===== config.mk =====
export PLATFORM = asap7
export DESIGN_NAME = id_scan_arb
export DESIGN_NICKNAME = d
export VERILOG_FILES = /design/src/rtl/id_scan_arb.sv
export SDC_FILE = /design/constraint.sdc
export NUM_CORES = 1
export LEC_CHECK = 0
export ABC_AREA = 1
export ABC_CLOCK_PERIOD_IN_PS = 600
export BUFFER_PORTS_ARGS = -buffer_cell BUFx4_ASAP7_75t_R
export CAP_MARGIN = 20
export CORE_MARGIN = 1.5
export CORE_UTILIZATION = 39
export CORNER = WC
export CTS_CLUSTER_DIAMETER = 10
export DETAILED_ROUTE_END_ITERATION = 16
export PLACE_DENSITY = 0.6
export SYNTH_ARGS = -nofsm -noshare
export SYNTH_HDL_FRONTEND = slang
export SYNTH_SLANG_ARGS = --single-unit
export TNS_END_PERCENT = 30

===== constraint.sdc =====
# times in ps, capacitances in fF
create_clock -name clk -period 600 [get_ports clk]
set_clock_uncertainty 5 [all_clocks]
set_input_delay 120 -clock clk [delete_from_list [all_inputs] [get_ports clk]]
set_output_delay 120 -clock clk [all_outputs]
set_load 2 [all_outputs]

===== src/rtl/id_scan_arb.sv =====
`default_nettype none
// ============================================================================
// Module   : id_scan_arb
// Brief    : Two-requester arbiter feeding a letter-then-digits identifier
//            recognizer with per-requester saturating match counters.
// Revision : 1.0 - initial release
// ============================================================================
module id_scan_arb #(
    parameter int MAX_LEN = 16
) (
    input  logic       clk,
    input  logic       rst_n,
    input  logic [7:0] req0_char,
    input  logic       req0_valid,
    output logic       req0_ready,
    input  logic [7:0] req1_char,
    input  logic       req1_valid,
    output logic       req1_ready,
    output logic       busy,
    output logic       token_done,
    output logic       token_match,
    output logic       token_ovf,
    output logic       token_src,
    output logic [7:0] match_cnt0,
    output logic [7:0] match_cnt1
);

    typedef enum logic [0:0] {
        ARB = 1'b0,
        OWN = 1'b1
    } ctl_e;

    typedef enum logic [1:0] {
        S0  = 2'd0,
        S1  = 2'd1,
        S2  = 2'd2,
        REJ = 2'd3
    } rec_e;

    localparam logic [7:0] C_MAX_LEN = 8'(MAX_LEN);

    ctl_e       ctl_q, ctl_d;
    rec_e       rec_q, rec_d;
    logic       owner_q, owner_d;
    logic       prio_q, prio_d;
    logic [7:0] len_q, len_d;
    logic       done_q, done_d;
    logic       match_q, match_d;
    logic       ovf_q, ovf_d;
    logic       src_q, src_d;
    logic [7:0] cnt0_q, cnt0_d;
    logic [7:0] cnt1_q, cnt1_d;

    logic [7:0] w_char;
    logic       w_valid;
    logic       w_letter;
    logic       w_digit;

    always_comb begin
        w_char   = owner_q ? req1_char  : req0_char;
        w_valid  = owner_q ? req1_valid : req0_valid;
        w_letter = ((w_char >= 8'h41) && (w_char <= 8'h5A)) ||
                   ((w_char >= 8'h61) && (w_char <= 8'h7A));
        w_digit  = (w_char >= 8'h30) && (w_char <= 8'h39);
    end

    always_comb begin
        ctl_d   = ctl_q;
        rec_d   = rec_q;
        owner_d = owner_q;
        prio_d  = prio_q;
        len_d   = len_q;
        done_d  = 1'b0;
        match_d = match_q;
        ovf_d   = ovf_q;
        src_d   = src_q;
        cnt0_d  = cnt0_q;
        cnt1_d  = cnt1_q;

        // Counters follow the registered result, one edge after the pulse starts.
        if (done_q && match_q) begin
            if (!src_q && (cnt0_q != 8'hFF)) cnt0_d = cnt0_q + 8'd1;
            if (src_q && (cnt1_q != 8'hFF))  cnt1_d = cnt1_q + 8'd1;
        end

        case (ctl_q)
            ARB: begin
                if (req0_valid || req1_valid) begin
                    owner_d = (req0_valid && req1_valid) ? prio_q : req1_valid;
                    prio_d  = ~owner_d;
                    ctl_d   = OWN;
                    rec_d   = S0;
                    len_d   = 8'd0;
                end
            end
            OWN: begin
                if (w_valid) begin
                    if (w_letter || w_digit) begin
                        if (len_q == C_MAX_LEN) begin
                            done_d  = 1'b1;
                            match_d = 1'b0;
                            ovf_d   = 1'b1;
                            src_d   = owner_q;
                            ctl_d   = ARB;
                        end else begin
                            len_d = len_q + 8'd1;
                            case (rec_q)
                                S0:      rec_d = w_letter ? S1 : REJ;
                                S1:      rec_d = w_letter ? S1 : S2;
                                S2:      rec_d = w_letter ? S1 : S2;
                                REJ:     rec_d = REJ;
                                default: rec_d = REJ;
                            endcase
                        end
                    end else begin
                        ctl_d = ARB;
                        if (rec_q != S0) begin
                            done_d  = 1'b1;
                            match_d = (rec_q == S2);
                            ovf_d   = 1'b0;
                            src_d   = owner_q;
                        end
                    end
                end
            end
            default: ctl_d = ARB;
        endcase
    end

    always_ff @(posedge clk) begin
        if (!rst_n) begin
            ctl_q   <= ARB;
            rec_q   <= S0;
            owner_q <= 1'b0;
            prio_q  <= 1'b0;
            len_q   <= 8'd0;
            done_q  <= 1'b0;
            match_q <= 1'b0;
            ovf_q   <= 1'b0;
            src_q   <= 1'b0;
            cnt0_q  <= 8'd0;
            cnt1_q  <= 8'd0;
        end else begin
            ctl_q   <= ctl_d;
            rec_q   <= rec_d;
            owner_q <= owner_d;
            prio_q  <= prio_d;
            len_q   <= len_d;
            done_q  <= done_d;
            match_q <= match_d;
            ovf_q   <= ovf_d;
            src_q   <= src_d;
            cnt0_q  <= cnt0_d;
            cnt1_q  <= cnt1_d;
        end
    end

    assign busy        = (ctl_q == OWN);
    assign req0_ready  = (ctl_q == OWN) && !owner_q;
    assign req1_ready  = (ctl_q == OWN) && owner_q;
    assign token_done  = done_q;
    assign token_match = match_q;
    assign token_ovf   = ovf_q;
    assign token_src   = src_q;
    assign match_cnt0  = cnt0_q;
    assign match_cnt1  = cnt1_q;

endmodule
`default_nettype wire


# ---- Word-level counts from Yosys, hierarchy flattened
# Index checks and enable logic that the tools add are counted.
# Widths: inputs -> output; s select.
dict set report word_totals {
  reg_bits 33
  input_bits 20
  out_inout_bits 23
  elab_cells 90
}
dict set report classes {
  n_addsub 3
  n_lt_le_gt_ge 6
  n_eq_ne 11
  mux 33
  bitwise_logic 2
  n_reduce_logical 24
}
# operator n
set op_table {}
lappend op_table {{$mux 8} 5}
lappend op_table {{$add 8x1->8 const B} 3}
lappend op_table {{$mux 1} 18}
lappend op_table {{$ge 8x7->1 const B} 2}
lappend op_table {{$le 8x7->1 const B} 2}
lappend op_table {{$ne 8x8->1 const B} 2}
lappend op_table {{$pmux 8 s2} 1}
lappend op_table {{$mux 2} 6}
lappend op_table {{$logic_and 1x1->1} 9}
lappend op_table {{$eq 8x5->1 const B} 1}
lappend op_table {{$ge 8x6->1 const B} 1}
lappend op_table {{$le 8x6->1 const B} 1}
lappend op_table {{$reduce_and 4->1} 2}
lappend op_table {{$ne 2x1->1 const B} 3}
lappend op_table {{$pmux 2 s3} 1}
lappend op_table {{$reduce_and 2->1} 3}
lappend op_table {{$eq 2x2->1 const B} 2}
lappend op_table {{$ne 2x2->1 const B} 2}
lappend op_table {{$pmux 2 s2} 1}
lappend op_table {{$reduce_bool 2->1} 2}
lappend op_table {{$logic_or 1x1->1} 3}
lappend op_table {{$reduce_and 3->1} 1}
lappend op_table {{$eq 2x1->1 const B} 1}
lappend op_table {{$logic_not 1->1} 2}
lappend op_table {{4 further kinds} 5}

# ---- Logic depth before layout (Yosys ltp)
# Gate-level depths: netlist of the first run.
dict set report logic_depth {
  ltp_word 10
  ltp_mapped 12
  depth_no_buf 11
}

# ---- Worst setup path after synthesis of the first run
# Ideal clock, no wire load.
dict set report synth_path {
  path_kind {register to register}
  start {reg owner_q}
  end {reg len_q[2]}
  setup_ps 30.0
  t_arrival_ps 456.0
  setup_slack_ps 109.0
  stages_incl_launch_ff 11
  path_buffers 0
  synth_period_minus_slack_ps 491.0
  path_cell_list {DFFHQNx1 -> INVx3 -> NAND2x1 -> NAND2x2 -> NOR2x1 -> NAND3x1 -> NAND2x2 -> AOI21x1 -> AOI21x1 -> NOR2x1 -> NOR2x2}
}
dict set report synth_via {
  elab_chain_cells 7
  elab_cells_between_ends 16
  cone_classes {order compare (6); eq/ne (2); mux (2); reduce/logical (6)}
}
# element line
set synth_rtl {}
lappend synth_rtl {{start, declared} 44} ;# logic owner_q, owner_d;
lappend synth_rtl {{start signal, assigned} 146} ;# owner_q <= owner_d;
lappend synth_rtl {{$mux 8} 60} ;# w_char = owner_q ? req1_char : req0_char;
lappend synth_rtl {{$ge 8x7->1, or another cell as far along} 62} ;# w_letter = ((w_char >= 8'h41) && (w_char <= 8'h5A)) ||
lappend synth_rtl {{$logic_and 1x1->1 (on tied branches)} {62, 63}}
lappend synth_rtl {{$logic_or 1x1->1} 62}
lappend synth_rtl {{$logic_or 1x1->1} 98} ;# if (w_letter || w_digit) begin
lappend synth_rtl {{$ne 2x1->1 (no source line)} n/a}
lappend synth_rtl {{$reduce_and 4->1 (no source line) *} n/a}
lappend synth_rtl {{end signal, assigned} 148} ;# len_q <= len_d;
lappend synth_rtl {{end, declared} 46} ;# logic [7:0] len_q, len_d;
# Every way passes the cells marked *; elsewhere a longest branch is shown, timed or not.
# A chain may end at the register's enable or synchronous reset.

# ---- Worst setup path after layout of the first run
dict set report layout_path {
  start {reg owner_q}
  end {reg len_q[3]}
}
# The elaborated chain is that of the path after synthesis.

==> results of run 1 <==
==> registers in the layout, indices dropped and copies added (netlist names) <==
signal / cells
len_q: 8
match_cnt0: 8
match_cnt1: 8
rec_q: 2
busy: 1
owner_q: 1
prio_q: 1
token_done: 1
token_match: 1
token_ovf: 1
token_src: 1
==> power breakdown <==
part	leakage, nW	total [mW]	switching [mW]	internal (mW)
logic	425	0.0352	0.0212	0.0135
clock network	8.60	0.0284	0.0175	0.0108
registers	85.4	0.0548	0.00162	0.0531
==> cell usage after synthesis <==
cell type	number	area (µm²)
AND2x2	13	1.14
AND2x4	1	0.146
AND3x1	15	1.31
AND4x1	1	0.102
AO21x1	10	0.875
AOI211x1	1	0.175
AOI21x1	24	2.80
AOI22x1	1	0.146
BUFx12f	1	0.262
BUFx2	7	0.510
BUFx6f	1	0.146
DFFHQNx1	33	9.62
INVx1	49	2.14
INVx2	2	0.117
INVx3	2	0.146
NAND2x1	43	3.76
NAND2x2	8	1.17
NAND3x1	6	0.962
NOR2x1	37	3.24
NOR2x2	8	1.17
NOR3x1	2	0.321
OA211x2	1	0.117
OA21x2	11	1.12
OAI21x1	18	2.10
OR3x1	3	0.262
XOR2x2	4	0.642
==> path summary, 6_finish.rpt <==
kind	start	to	slack, ps	cells after the start
setup reg to reg	owner_q	len_q[3]	49	10
hold / removal	match_cnt0[5]	match_cnt0[5]	72	1
setup / recovery	owner_q	len_q[3]	49	10
hold reg to reg	match_cnt0[5]	match_cnt0[5]	72	1
==> routing by layer <==
metal	wire length [µm]	share of wire	track usage
M6	0	0	0
M2	254	0.43	0.112
M7	0	0	0
M3	268	0.46	0.0942
M4	37	0.063	0.0162
M5	23	0.039	0.0151
==> through the flow <==
stage | instances | hold slack, ps | util
after detailed placement | 406 | 73.0 | 0.468
final | 414 | 72.4 | 0.476
after global placement | 406 | 72.1 | 0.468
after CTS | 414 | 72.6 | 0.476
after global routing | 414 | 75.9 | 0.476
after floorplan | 302 | 70.6 | -
==> cell type report <==
type,instances,area share
multi-input combinational,207,0.528
sequential,33,0.236
timing repair buffer,45,0.112
inverter,53,0.0590
tap,68,0.0486
clock buffer,7,0.0136
clock inverter,1,0.00179
==> logic make-up (layout without fill, tap and decap cells) <==
family | Yosys count | after routing | share of synthesized area
buffers and inverters | 62 | 106 | 0.0964
AND/OR/NAND/NOR | 137 | 137 | 0.393
XOR/XNOR | 4 | 4 | 0.0186
AO/OA/AOI/OAI | 66 | 66 | 0.213
flip-flops | 33 | 33 | 0.279
==> results.ini, run 1 <==
[power_and_ir_drop]
finalPower_uw = 118
pwr_density_cell_nw_per_um2 = 2900
irDropWorstVdd_mv = 0.819
leakage_nw = 519

[logic_synthesis]
synth_cells = 302
syn_avg_cell_area_um2 = 0.114
seq_area_frac_synth = 0.279
yosysUniqueCellTypes = 26
yosys_warnings = 1
ys_ff_latch = 33
syn-cell-area_um2 = 34.5
syn_nets = 322

[cells_and_area]
design_area_um2 = 40.8
fill_cells = 502
layout-drive-gt1-share = 0.301
seqCellArea_um2 = 9.64
diodes = 0
final_common_cell = INVx1
nets = 365
area_delta_synth_final_pct = 18.2
layout_common_cells = INVx1 (49), NAND2x1 (43), BUFx4 (42)
multi_input_area_um2 = 21.5

[route]
wl_per_cell_um = 1.41
vias_per_cell = 5.60
num_vias = 2318
drt_iter0_drc = 31
ant_nets = 0
wirelength_um = 584
dr.pass1.iters = 2
drcViolationCount = 0

[placed_design]
hpwl_um = 482
gp_congestion = 0.497
pre_cts_ws_ps = 51.6
placedInstanceArea_um2 = 40.2
portBuffers = 42

[floorplan]
coreArea_um2 = 85.8
initial_utilization = 0.402
fp.dieH_um = 12.4
die_w_um = 12.4
io_pins = 43
dieArea_um2 = 154
rows = 34

[worst_setup_path]
path_common_cell = AOI21x1
slowest_delay_ps = 139
critPathMaxFanout = 16
arrival_ps = 601
path_buf_inv = 1
end_kind = register
worstSetupPathType = register to register
crit_family = simple AND/OR/NAND/NOR gates
critical-path-slowest-cell = DFFHQNx2
critPathRequiredTime_ps = 651
setup.worst_path.start_class = register
cp_cell_sequence = BUFx6f > NOR2x1 > NOR2x2 > AOI21x1 > AOI21x1 > NAND2x2 > AOI21x1 > AOI21x1 > NOR2x1 > NOR2x2

[sta]
fmaxAchievable_ghz = 1.82
setup_viol = 0
finalCritPeriodShare = 0.918
final.setup.worst_slack_ps = 49.3
fin_crit_ps = 551
hold_violations = 0
tightest_slew_ps = 150
maxSlewViolCount = 0
fin_tns_setup_ps = 0
slew_headroom = 0.530
rsz0062_at_grt = no

[cts]
h-tree-depth = 2
root_buffer = BUFx2
cts_setup_buffers = 0
cts.sinks = 33
cts_tree = built
numCtsBuffers = 5
postCtsHoldBufs = 0
clk_pin_slew_ps = 52
ctsResizeCount = 0
clk_path_buf_depth = 2
clkLatencyLatePin_ps = 76

[global_routing]
grtUsageTotal = 0.0487
grt_max_degree = 18
grt-ovfl-total = 0
grt_pass1_wl_um = 999
grt_pass1_vias = 2307

[min_path]
hold_path_class = register to register

[run_status]
status = finished, final reports clean

[flow_run]
max_cap_violations = 0

Note: power is estimated with default switching activity, not from simulation.
==> run 2: changes to the inputs <==
==> constraint.sdc (replaced) <==
# times in ps, capacitances in fF
create_clock -name clk -period 600 [get_ports clk]
set_clock_uncertainty 5 [all_clocks]
set_input_delay 60 -clock clk [delete_from_list [all_inputs] [get_ports clk]]
set_output_delay 60 -clock clk [all_outputs]
set_load 2 [all_outputs]
==> results.ini, run 2 (synthesis results as in run 1) <==
[route]
wirelength_um = 588  ; +0.68%
ant_nets = 0  ; unchanged
vias_per_cell = 5.69  ; +1.6%
drcViolationCount = 0  ; unchanged
dr.pass1.iters = 2  ; unchanged
num_vias = 2356  ; +1.6%
drt_iter0_drc = 21  ; -32%
wl_per_cell_um = 1.42  ; +0.68%

[cts]
postCtsHoldBufs = 0  ; unchanged
root_buffer = BUFx2
numCtsBuffers = 5  ; unchanged
cts.sinks = 33  ; unchanged
clkLatencyLatePin_ps = 78  ; +2 ps
clk_pin_slew_ps = 52  ; about the same
ctsResizeCount = 0  ; unchanged
h-tree-depth = 2  ; unchanged
cts_tree = built
clk_path_buf_depth = 2  ; unchanged
cts_setup_buffers = 0  ; unchanged

[sta]
final.setup.worst_slack_ps = 38.5  ; -10.8 ps
rsz0062_at_grt = no
finalCritPeriodShare = 0.936  ; +0.0180
hold_slack_ps = 31.6  ; -40.8 ps
slew_headroom = 0.249  ; -0.281
fin_tns_setup_ps = 0  ; unchanged
fmaxAchievable_ghz = 1.78  ; -1.9%
tightest_slew_ps = 240  ; +90.0 ps
setup_viol = 0  ; unchanged
maxSlewViolCount = 0  ; unchanged
fin_crit_ps = 561  ; +10.8 ps
hold_violations = 0  ; unchanged

[placed_design]
pre_cts_ws_ps = 48.6  ; -2.93 ps
hpwl_um = 477  ; -1.2%
gp_congestion = 0.484  ; -2.7%
portBuffers = 42  ; unchanged

[floorplan]
coreArea_um2 = 85.8  ; unchanged
fp.dieH_um = 12.4  ; unchanged
dieArea_um2 = 154  ; unchanged
die_w_um = 12.4  ; unchanged
io_pins = 43  ; unchanged
rows = 34  ; unchanged
initial_utilization = 0.402  ; unchanged

[global_routing]
grt-ovfl-total = 0  ; unchanged
grt_pass1_vias = 2368  ; +2.6%
grtUsageTotal = 0.0495  ; +0.000801
grt_max_degree = 18  ; unchanged
grt_pass1_wl_um = 1010  ; +1.2%

[min_path]
hold_path_class = input pin to register
whs_endpoint = prio_q
hp-start = req1_valid
hold_path_depth = 3  ; +2

[worst_setup_path]
cp_cell_sequence = BUFx6f > NOR2x1 > NOR2x2 > AOI21x1 > AOI21x1 > NAND2x2 > AOI21x1 > AOI21x1 > NOR2x1 > NOR2x2
crit_start = owner_q
reg2reg_depth = 10  ; unchanged
crit-reg2reg-capture = len_q[2]
reg2reg_slack_ps = 39  ; -11 ps
arrival_ps = 611  ; +10 ps
critPathRequiredTime_ps = 650  ; about the same
setup.worst_path.start_class = register
worstSetupPathType = register to register
critical-path-slowest-cell = DFFHQNx2
critPathMaxFanout = 16  ; unchanged
path_common_cell = AOI21x1
rr_startpoint = owner_q
slowest_delay_ps = 141  ; +2 ps
end_kind = register

[cells_and_area]
fill_cells = 470  ; -6.4%
area_delta_synth_final_pct = 18.9
diodes = 0  ; unchanged
layout_common_cells = INVx1 (49), NAND2x1 (43), BUFx4 (42)
final_common_cell = INVx1
nets = 365  ; unchanged
final_core_util = 0.478  ; +0.00255
layout-drive-gt1-share = 0.301  ; unchanged

[power_and_ir_drop]
finalPower_uw = 127  ; +7.0%
irDropWorstVdd_mv = 0.889  ; +8.5%
leakage_nw = 525  ; +1.1%
pwr_density_cell_nw_per_um2 = 3090  ; +6.4%

[flow_run]
max_cap_violations = 0  ; unchanged

[run_status]
status = finished, final reports clean

run 2: cell count changes in the layout (fill, tap and decap cells not counted), sizes merged:
| cell | before | now |
|---|---|---|
| BUF | 52 | 53 |
| INV | 54 | 53 |
run 2: per-layer routing:
layer  wire (µm)  share of wire  GRT usage  vias to the layer above
M7             0              0          0                        -
M5            25          0.043     0.0178                        0
M6             0              0          0                        0
M3           267           0.45     0.0936                       72
M1             -              -          -                     1026
M4            39          0.066     0.0168                       27
M2           255           0.43      0.114                     1231
run 2: metrics by stage:
step           cells  area (µm²)
2_1_floorplan    302        34.5
3_3_place_gp     406        40.2
3_5_place_dp     406        40.2
4_1_cts          414        41.0
5_1_grt          414        41.0
6_report         414        41.0
run 2: worst max-delay path by stage:
stage / endpoint / depth (start not counted) / slack (ps)
after global placement: len_q[3] / 10 / 54
after global routing: len_q[3] / 10 / 15
final: len_q[2] / 10 / 39
after CTS: len_q[3] / 10 / 37
after floorplan: len_q[2] / 10 / 109
after detailed placement: len_q[3] / 10 / 49
run 2: area by class of cell:
cell class | count | area (µm²) | share of cell area
Multi-Input combinational cell | 207 | 21.5 | 0.526
Sequential cell | 33 | 9.64 | 0.235
Timing Repair Buffer | 45 | 4.58 | 0.112
Inverter | 53 | 2.41 | 0.0587
Tap cell | 68 | 1.98 | 0.0484
Clock buffer | 8 | 0.846 | 0.0206
run 2: critical path, delay by kind of cell (launching register included):
kind,cells,cell delay (ps)
flip-flops,1,141
AND/OR/NAND/NOR,5,164
buffers and inverters,1,60
AO/OA/AOI/OAI,4,160
run 2: power breakdown:
group          switching (mW)  leakage, nW  total (mW)  internal [mW]
clock                  0.0176         14.1      0.0364         0.0188
combinational          0.0216          425      0.0356         0.0135
sequential            0.00135         85.4      0.0545         0.0531
total                  0.0406          525       0.127         0.0855
